`config.mk`:
```
export PLATFORM = asap7
export DESIGN_NAME = bf16_fpu_bist
export DESIGN_NICKNAME = d
export VERILOG_FILES = /design/src/rtl/bf16_bist_pkg.sv /design/src/rtl/bf16_bist_vec_ram.sv /design/src/rtl/bf16_fpu_bist.sv
export SDC_FILE = /design/constraint.sdc
export NUM_CORES = 1
export LEC_CHECK = 0
export BUFFER_PORTS_ARGS = -buffer_cell BUFx4_ASAP7_75t_R
export CORE_UTILIZATION = 53
export CORNER = BC
export CTS_CLUSTER_DIAMETER = 25
export DETAILED_ROUTE_END_ITERATION = 10
export GPL_TIMING_DRIVEN = 0
export PLACE_DENSITY = 0.73
export SKIP_CTS_REPAIR_TIMING = 1
export SLEW_MARGIN = 10
export SYNTH_ARGS = -nofsm -noshare
export SYNTH_HDL_FRONTEND = slang
export SYNTH_SLANG_ARGS = --single-unit
export TNS_END_PERCENT = 20
```
`constraint.sdc`:
```
# times in ps, capacitances in fF
create_clock -name clk -period 435 [get_ports clk]
set_input_delay 87 -clock clk [delete_from_list [all_inputs] [get_ports clk]]
set_output_delay 87 -clock clk [all_outputs]
set_load 2 [all_outputs]
```
`src/rtl/bf16_bist_pkg.sv`:
```
// Shared types and constants for the bfloat16 FPU built-in self-test sequencer.
package bf16_bist_pkg;

  localparam int unsigned BF16_W = 16;
  localparam int unsigned OP_W   = 4;

  localparam logic [OP_W-1:0] OP_ADD = 4'b0001;
  localparam logic [OP_W-1:0] OP_SUB = 4'b0010;
  localparam logic [OP_W-1:0] OP_MUL = 4'b0100;
  localparam logic [OP_W-1:0] OP_DIV = 4'b1000;

  typedef enum logic [2:0] {
    IDLE,
    ISSUE,
    WAIT,
    CHECK,
    DONE
  } state_e;

  // One golden vector: operands, expected result and expected overflow (49 bits).
  typedef struct packed {
    logic [BF16_W-1:0] in1;
    logic [BF16_W-1:0] in2;
    logic [BF16_W-1:0] gold;
    logic              ovf;
  } vec_t;

endpackage

```
`src/rtl/bf16_bist_vec_ram.sv`:
```
// Golden-vector storage: one synchronous write port, one combinational read port.
module bf16_bist_vec_ram
  import bf16_bist_pkg::*;
#(
  parameter int unsigned DEPTH = 16,
  parameter int unsigned AW    = 4
) (
  input  logic          clk,
  input  logic          we_i,
  input  logic [AW-1:0] waddr_i,
  input  vec_t          wdata_i,
  input  logic [AW-1:0] raddr_i,
  output vec_t          rdata_c_o
);

  // Contents survive reset so a run can be repeated after an abort.
  vec_t mem_q [DEPTH];

  always_ff @(posedge clk) begin
    if (we_i) begin
      mem_q[waddr_i] <= wdata_i;
    end
  end

  assign rdata_c_o = mem_q[raddr_i];

endmodule

```
`src/rtl/bf16_fpu_bist.sv`:
```
// BIST sequencer for the combinational bfloat16 FPU: replays stored vectors and checks results.
// Define BIST_OVF_CHECK_EN to also compare the FPU overflow flag against the stored bit.
module bf16_fpu_bist
  import bf16_bist_pkg::*;
#(
  parameter int unsigned DEPTH  = 16,
  parameter int unsigned AW     = 4,
  parameter int unsigned SETTLE = 1
) (
  input  logic              clk,
  input  logic              rst,
  input  logic              load_we_i,
  input  logic [AW-1:0]     load_addr_i,
  input  logic [BF16_W-1:0] load_in1_i,
  input  logic [BF16_W-1:0] load_in2_i,
  input  logic [BF16_W-1:0] load_gold_i,
  input  logic              load_ovf_i,
  input  logic              start_i,
  input  logic [OP_W-1:0]   op_sel_i,
  input  logic [AW:0]       num_vec_i,
  output logic [OP_W-1:0]   fpu_op_o,
  output logic [BF16_W-1:0] fpu_in1_o,
  output logic [BF16_W-1:0] fpu_in2_o,
  input  logic [BF16_W-1:0] fpu_out_i,
  input  logic              fpu_ovf_i,
  output logic              busy_o,
  output logic              done_o,
  output logic              pass_o,
  output logic [AW:0]       err_cnt_o,
  output logic [AW-1:0]     first_err_idx_o,
  output logic [BF16_W-1:0] first_err_val_o
);

  localparam int unsigned CW = AW + 1;
  localparam int unsigned SW = 4;

  state_e              state_q, state_d;
  logic [AW-1:0]       idx_q, idx_d;
  logic [CW-1:0]       num_q, num_d;
  logic [OP_W-1:0]     op_q, op_d;
  logic [SW-1:0]       cnt_q, cnt_d;
  logic                run_ok_q, run_ok_d;
  logic [CW-1:0]       err_q, err_d;
  logic [AW-1:0]       fidx_q, fidx_d;
  logic [BF16_W-1:0]   fval_q, fval_d;
  logic                pass_q, pass_d;
  logic                done_q, done_d;
  logic                busy_q, busy_d;
  logic [OP_W-1:0]     fop_q, fop_d;
  logic [BF16_W-1:0]   in1_q, in1_d;
  logic [BF16_W-1:0]   in2_q, in2_d;

  vec_t rd_vec_c;
  vec_t wr_vec_c;
  logic ram_we_c;
  logic start_ok_c;
  logic last_c;
  logic mismatch_c;

  assign wr_vec_c = '{in1: load_in1_i, in2: load_in2_i, gold: load_gold_i, ovf: load_ovf_i};
  assign ram_we_c = load_we_i && (state_q == IDLE);

  bf16_bist_vec_ram #(
    .DEPTH (DEPTH),
    .AW    (AW)
  ) u_vec_ram (
    .clk       (clk),
    .we_i      (ram_we_c),
    .waddr_i   (load_addr_i),
    .wdata_i   (wr_vec_c),
    .raddr_i   (idx_q),
    .rdata_c_o (rd_vec_c)
  );

  // A run needs a one-hot op and 1..DEPTH vectors.
  assign start_ok_c = (op_sel_i != '0)
                   && ((op_sel_i & (op_sel_i - OP_W'(1))) == '0)
                   && (num_vec_i != '0)
                   && (num_vec_i <= CW'(DEPTH));

  assign last_c = ({1'b0, idx_q} == (num_q - CW'(1)));

`ifdef BIST_OVF_CHECK_EN
  assign mismatch_c = (fpu_out_i != rd_vec_c.gold) || (fpu_ovf_i != rd_vec_c.ovf);
`else
  logic unused_ovf_c;
  assign mismatch_c   = (fpu_out_i != rd_vec_c.gold);
  assign unused_ovf_c = fpu_ovf_i ^ rd_vec_c.ovf;
`endif

  // Next-state and registered-output logic.
  always_comb begin
    state_d  = state_q;
    idx_d    = idx_q;
    num_d    = num_q;
    op_d     = op_q;
    cnt_d    = cnt_q;
    run_ok_d = run_ok_q;
    err_d    = err_q;
    fidx_d   = fidx_q;
    fval_d   = fval_q;
    pass_d   = pass_q;
    done_d   = 1'b0;
    in1_d    = in1_q;
    in2_d    = in2_q;

    case (state_q)
      IDLE: begin
        if (start_i) begin
          err_d    = '0;
          fidx_d   = '1;
          fval_d   = '0;
          pass_d   = 1'b0;
          run_ok_d = start_ok_c;
          if (start_ok_c) begin
            idx_d   = '0;
            op_d    = op_sel_i;
            num_d   = num_vec_i;
            state_d = ISSUE;
          end else begin
            state_d = DONE;
          end
        end
      end
      ISSUE: begin
        in1_d   = rd_vec_c.in1;
        in2_d   = rd_vec_c.in2;
        cnt_d   = SW'(SETTLE);
        state_d = (SETTLE == 0) ? CHECK : WAIT;
      end
      WAIT: begin
        cnt_d = cnt_q - SW'(1);
        if (cnt_q <= SW'(1)) begin
          state_d = CHECK;
        end
      end
      CHECK: begin
        if (mismatch_c) begin
          if (err_q != CW'(DEPTH)) begin
            err_d = err_q + CW'(1);
          end
          if (err_q == '0) begin
            fidx_d = idx_q;
            fval_d = fpu_out_i;
          end
        end
        if (last_c) begin
          state_d = DONE;
        end else begin
          idx_d   = idx_q + AW'(1);
          state_d = ISSUE;
        end
      end
      DONE: begin
        done_d  = 1'b1;
        pass_d  = run_ok_q && (err_q == '0);
        state_d = IDLE;
      end
      default: state_d = IDLE;
    endcase

    busy_d = (state_d == ISSUE) || (state_d == WAIT) || (state_d == CHECK);
    fop_d  = busy_d ? op_d : '0;
  end

  always_ff @(posedge clk) begin
    if (rst) begin
      state_q  <= IDLE;
      idx_q    <= '0;
      num_q    <= '0;
      op_q     <= '0;
      cnt_q    <= '0;
      run_ok_q <= 1'b0;
      err_q    <= '0;
      fidx_q   <= '1;
      fval_q   <= '0;
      pass_q   <= 1'b0;
      done_q   <= 1'b0;
      busy_q   <= 1'b0;
      fop_q    <= '0;
      in1_q    <= '0;
      in2_q    <= '0;
    end else begin
      state_q  <= state_d;
      idx_q    <= idx_d;
      num_q    <= num_d;
      op_q     <= op_d;
      cnt_q    <= cnt_d;
      run_ok_q <= run_ok_d;
      err_q    <= err_d;
      fidx_q   <= fidx_d;
      fval_q   <= fval_d;
      pass_q   <= pass_d;
      done_q   <= done_d;
      busy_q   <= busy_d;
      fop_q    <= fop_d;
      in1_q    <= in1_d;
      in2_q    <= in2_d;
    end
  end

  assign fpu_op_o        = fop_q;
  assign fpu_in1_o       = in1_q;
  assign fpu_in2_o       = in2_q;
  assign busy_o          = busy_q;
  assign done_o          = done_q;
  assign pass_o          = pass_q;
  assign err_cnt_o       = err_q;
  assign first_err_idx_o = fidx_q;
  assign first_err_val_o = fval_q;

endmodule

```
==> impl_metrics.tcl, run 1 <==
set metrics [dict create \
    dr.pass1.iters 4 \
    synth_compound_gate_area_share_pct 22.7 \
    placeableCoreArea_um2 1070 \
    synth_cells 4580 \
    grt_pass1_wl_um 23500 \
    die_w_um 34.8 \
    ant_nets 0 \
    fin_skew_ps 8.23 \
    ys_ff_latch 857 \
    synth-main-ff-cell "DFFHQNx1" \
    path_max_fanout 10 \
    p_comb_share_pct 25.6 \
    grt_setup_unrepaired "no" \
    io_buffers 142 \
    p_sw_w 0.00276 \
    grt_overflow_total 0 \
    rows 121 \
    end_kind "register" \
    yosysTopAreaCell "DFFHQNx1" \
    drv_cap 0 \
    n_antenna_cell 0 \
    ys_warn_count 1 \
    finalNonFillerCells 5107 \
    clk_pin_slew_ps 17 \
    setup_ws_ps 37.2 \
    cts_sinks 857 \
    synth_nets 4663 \
    dp_hpwl_um 11900 \
    hold_slack_ps 26.4 \
    critical_path_class "register to register" \
    io_pins 147 \
    synthSimpleGateAreaFrac_pct 24.9 \
    pre_cts_slack_ps 54.3 \
    p_clk_share_pct 23.0 \
    num-nets-final 4852 \
    area_growth_pct 7.59 \
    synthArstFlopShare_pct 0 \
    cts_buffers 45 \
    drtIter0Drc 1103 \
    fillers 5720 \
    tightest_slew_ps 76.6 \
    fmax_ghz 2.51 \
    p_int_w 0.00738 \
    crit_path_start_kind "register" \
    switching_share_pct 27.2 \
    reg2reg_depth 14 \
    required_ps 498 \
    viasPerCell 8.43 \
    layout-drive-gt1-share_pct 23.1 \
    synth_comb_area_leader "simple AND/OR/NAND/NOR gates" \
    postLayoutCellArea_um2 613 \
    drc 0 \
    htreeDepth 2 \
    drv_slew 0 \
    gp_congestion 0.621 \
    min_path_type "input port to register" \
    die_y_um 34.8 \
    clock-root-buffer "BUFx8" \
    hold_viol_final 0 \
    fin_tns_setup_ps 0 \
    syn_area_per_cell_um2 0.124 \
    grt_max_degree 25 \
    ys_types 39 \
    seqPwrFrac_pct 51.4 \
    power.leakage_nw 387 \
    power_density_nw_per_um2 16600 \
    wirelength_um 16900 \
    grtUsageTotal_pct 16.1 \
    status "finished, final reports clean" \
    clock_latency_ps 80 \
    synth_fa_ha_area_share_pct 0 \
    postPlaceCellArea_um2 593 \
    initial_core_util_pct 53.3 \
    slew_headroom_pct 76.1 \
    cts_tree "done" \
    critical_path_arrival_ps 461 \
    grt_pass1_vias 36300 \
    fin_crit_ps 398 \
    finalSetupViolations 0 \
    dpl.cell_count 5025 \
    netlist_area_um2 569 \
    synth_top_area_share_pct 43.9 \
    vias 43000 \
    design.die.area_um2 1210 \
    yosysSeqAreaShare_pct 43.9 \
    holdPathStages 2 \
    avgRoutedWirePerCell_um 3.31 \
    cts_buffer_depth 3 \
    synth-xor-area-share_pct 0.282 \
    post-route-period-util_pct 91.5 \
    synth_area_leaders "DFFHQNx1 (44%), AO21x1 (13%), NOR2x1 (12%)" \
    ir_worst_vdd_mv 9.41 \
]
## synth_stat cells (2+ instances only)
master,number
BUFx3,21
AO22x1,15
NAND2x1,402
XOR2x2,3
AND3x1,87
AO33x2,16
OR4x1,8
OA211x2,348
AO221x1,3
OA33x2,10
AOI22x1,9
AND5x1,8
BUFx2,363
OAI21x1,12
DFFHQNx1,857
BUFx4f,2
XNOR2x2,7
INVx1,407
AOI21x1,25
OR2x2,6
AO32x1,2
AND4x1,6
AOI211x1,2
OA21x2,21
NOR3x1,2
AND2x2,79
NAND3x1,2
OR3x1,207
BUFx6f,4
NOR2x1,798
AO21x1,840
## cell type report
class	instances	area, um^2	share of cell area [%]
clock inverters	4	0.394	0.0643
multi-input cells	2923	272	44.4
repair buffers	142	14.5	2.37
clock buffers	78	19.5	3.18
well taps	303	8.84	1.44
flip-flops and latches	857	250	40.8
plain buffers	391	29.4	4.79
inverters	409	17.9	2.93
## routing by layer
metal / routed length [um] / track usage (%)
M7: 0 / 0
M6: 4 / 0
M5: 659 / 4.16
M4: 2090 / 3.84
M3: 8340 / 34.0
M2: 5820 / 36.2
## sequential cells by signal, indices dropped and copies added (netlist names), 3 cells and up, named ones only
name	cells
u_vec_ram.mem_q	768
first_err_val_o	16
fpu_in1_o	16
fpu_in2_o	16
err_cnt_o	5
num_q	5
cnt_q	4
first_err_idx_o	4
fpu_op_o	4
idx_q	4
op_q	4
state_q	3
## cells by family (layout without fill, tap and decap cells)
family                    count (synthesis)  count (layout)
and+or+nand+nor                        1607            1607
AOI/OAI and AO/OA                      1306            1306
DFF                                     857             857
buffers and inverters                   800            1024
xor gates and xnor gates                 10              10
## cell usage in the layout, fill, tap and decap left out, types with 2 or more instances in the layout
cell type	count
XNOR2x2	7
AO221x1	3
AND5x1	8
OA21x2	21
AOI211x1	2
BUFx6f	4
NOR2x1	798
INVx1	407
BUFx16f	42
DFFHQNx1	857
OR4x1	8
AO33x2	16
NAND3x1	2
OA33x2	10
OR2x2	6
AO21x1	840
AOI22x1	9
BUFx24	4
AND2x2	79
BUFx12	6
NAND2x1	402
AOI21x1	25
AO32x1	2
OR3x1	207
NOR3x1	2
BUFx4f	13
XOR2x2	3
BUFx8	5
AND3x1	87
BUFx4	142
OAI21x1	12
BUFx2	373
INVx3	3
OA211x2	348
AO22x1	15
AND4x1	6
BUFx3	21
## through the flow
stage	total power [W]	utilization (%)
floorplan	0.00759	-
detailed placement	0.00786	55.4
global placement	0.00783	55.4
CTS	0.0101	57.3
global route	0.0104	57.3
finish	0.0101	57.3
## path summary, 6_finish.rpt
| path | start | endpoint | slack [ps] |
|---|---|---|---|
| setup / recovery | register | first_err_val_o[8] | 37 |
| hold / removal | load_in1_i[9] | u_vec_ram.mem_q[13][42] | 26 |
| setup reg to reg | register | first_err_val_o[8] | 37 |
| hold reg to reg | op_q[3] | fpu_op_o[3] | 46 |
## critical path: stages, from the launching register on
cell      delay, ps
DFFHQNx1         49
INVx2            30
AND2x2           30
BUFx2            29
BUFx3            31
AO22x1           24
OR3x1            22
NAND2x1          16
OA21x2           20
AND5x1           39
AO21x2           26
BUFx6f           18
BUFx12f          16
NAND2x1           9
AOI21x1           8
## power groups by stage
stage                     combinational (W)  sequential [W]  clock, W
after global placement              0.00254         0.00530         0
after global routing                0.00270         0.00526   0.00239
final                               0.00260         0.00521   0.00233
after detailed placement            0.00256         0.00530         0
after CTS                           0.00257         0.00521   0.00232
after floorplan                     0.00234         0.00525         0
Note: power is estimated with default switching activity, not from simulation.
==> run 2: changes to the inputs <==
--- a/config.mk
+++ b/config.mk
@@ -9,6 +9,7 @@
 export CORE_UTILIZATION = 53
 export CORNER = BC
 export CTS_CLUSTER_DIAMETER = 25
+export CTS_CLUSTER_SIZE = 24
 export DETAILED_ROUTE_END_ITERATION = 10
 export GPL_TIMING_DRIVEN = 0
 export PLACE_DENSITY = 0.73
@@ -16,5 +17,7 @@
 export SLEW_MARGIN = 10
 export SYNTH_ARGS = -nofsm -noshare
 export SYNTH_HDL_FRONTEND = slang
+export SYNTH_HIERARCHICAL = 1
+export SYNTH_MINIMUM_KEEP_SIZE = 0
 export SYNTH_SLANG_ARGS = --single-unit
 export TNS_END_PERCENT = 20
==> run 2 against run 1 <==
Clock power shrank 20%. Flip-flop and latch count shrank 4. Routed wire length fell by 11%. Combinational power is 12% lower. Critical path depth up 1. Fmax shrank 6.3%. Global-route usage down 1.8 points. Synthesized area rose by 1.1%. Clock skew rose by 1.5 ps. Final cell count down 2.7%. Critical endpoint is now first_err_val_o[10]. Largest cell class unchanged.
==> impl_metrics.tcl, run 2 <==
set metrics [dict create \
    gp_congestion 0.613 \
    most-common-layout-cells "DFFHQNx1 (852), AO21x1 (678), NOR2x1 (677)" \
    cts_buffers 41 \
    fmax_ghz 2.35 \
    cp_slowest_cell "DFFHQNx2" \
    ir_worst_vdd_mv 9.50 \
    path_max_fanout 10 \
    clock_latency_ps 81 \
    startpoint "idx_q[1]" \
    cts_tree "done" \
    setup_ws_ps 10.3 \
    netlist_area_um2 576 \
    critical_path_arrival_ps 496 \
    dr.pass1.iters 4 \
    reg2reg_depth 15 \
    post-route-period-util_pct 97.6 \
    drv_cap 0 \
    tightest_slew_ps 75.7 \
    drtIter0Drc 1194 \
    hold_slack_ps 27.9 \
    largest_register_ff_count 768 \
    vias 40400 \
    critical_path_class "register to register" \
    grtUsageTotal_pct 14.2 \
    drc 0 \
    status "finished, final reports clean" \
    min_path_type "input port to register" \
    hold_viol_final 0 \
    grt_pass1_wl_um 21300 \
    utilization_pct 57.1 \
    cp_num_cells 15 \
    cts_buffer_depth 3 \
    register_area_um2 249 \
    slowest_delay_ps 46 \
    drv_slew 0 \
    num-nets-final 4746 \
    ys_warn_count 33 \
    pre_cts_slack_ps -50.5 \
    viasPerCell 8.12 \
    placeableCoreArea_um2 1070 \
    layout_commonest_cell "DFFHQNx1" \
    cpMostUsedCell "BUFx6f" \
    finalNonFillerCells 4968 \
    finalSetupViolations 0 \
    clk_pin_slew_ps 19 \
    timing.rr.start "idx_q[1]" \
    holdPathStages 2 \
    fin_crit_ps 425 \
    slew_headroom_pct 76.3 \
    die_y_um 35.0 \
    crit_path_start_kind "register" \
    avgRoutedWirePerCell_um 3.02 \
    die_w_um 35.0 \
    regMostFlops "u_vec_ram/mem_q" \
    dp_hpwl_um 10900 \
    crit_chain "INVx2 > BUFx12f > BUFx3 > BUFx2 > OA211x2 > OA33x2 > AND2x4 > XOR2x2 > OR4x1 > OR5x2 > NOR2x2 > BUFx6f > BUFx6f > OAI22x1 > AND2x2" \
    power.leakage_nw 408 \
    htreeDepth 2 \
    n_antenna_cell 0 \
    finalPower_w 0.00923 \
    dpl.cell_count 4921 \
    grt_setup_unrepaired "no" \
    clock-root-buffer "BUFx8" \
    io_buffers 142 \
    min-delay-start "load_gold_i[6]" \
    multi_input_area_um2 268 \
    rows 121 \
    fillers 5697 \
    syn_area_per_cell_um2 0.129 \
    power_density_nw_per_um2 15000 \
    ant_nets 0 \
    io_pins 147 \
    fin_skew_ps 9.71 \
    required_ps 506 \
    design.die.area_um2 1220 \
    initial_core_util_pct 53.6 \
    grt_pass1_vias 34800 \
    area_growth_pct 6.54 \
    synth_cells 4476 \
    synth_nets 4559 \
    wirelength_um 15000 \
    crit_buf_inv 6 \
    grt_max_degree 25 \
    crit_family "buffers and inverters" \
    layout-drive-gt1-share_pct 29.4 \
    end_kind "register" \
    cts_sinks 853 \
    grt_overflow_total 0 \
]
==> run 2: worst paths after layout <==
path / slack [ps] / end
worst min-delay path: 28 / u_vec_ram/mem_q[15][7]
worst min register to register: 44 / pass_o
worst max register to register: 10 / first_err_val_o[10]
worst max-delay path: 10 / first_err_val_o[10]
==> run 2: final cells by class <==
cell class / count / share of cell area (%)
Buffer: 405 / 6.38
Clock buffer: 43 / 2.13
Clock inverter: 2 / 0.0761
Inverter: 470 / 3.38
Multi-Input combinational cell: 2747 / 43.6
Sequential cell: 853 / 40.5
Tap cell: 303 / 1.44
Timing Repair Buffer: 145 / 2.41
==> run 2: layer usage <==
layer	vias up	global-route usage, %	routed length [um]
M1	15100	-	-
M2	22000	33.6	5540
M3	2907	29.2	7220
M4	277	3.82	1890
M5	8	2.83	375
M6	0	0	5
M7	-	0	0
==> run 2: through the flow <==
stage	cell area (um^2)	TNS (ps)
final	613	0
after CTS	613	-852
after global placement	599	-837
after detailed placement	599	-834
after floorplan	576	0
after global routing	613	0
==> run 2: power breakdown <==
group / leakage [nW] / total [W] / internal, W / switching, W
clock network: 13.4 / 0.00186 / 0.000860 / 0.000995
logic: 265 / 0.00228 / 0.00143 / 0.000856
registers: 129 / 0.00509 / 0.00442 / 0.000670
==> run 2: worst reg2reg max path, stage by stage, from the launching register on <==
cell and delay [ps]:
DFFHQNx2 46, INVx2 13, BUFx12f 17, BUFx3 39, BUFx2 32, OA211x2 33
OA33x2 30, AND2x4 19, XOR2x2 19, OR4x1 25, OR5x2 45, NOR2x2 20
BUFx6f 21, BUFx6f 21, OAI22x1 23, AND2x2 17
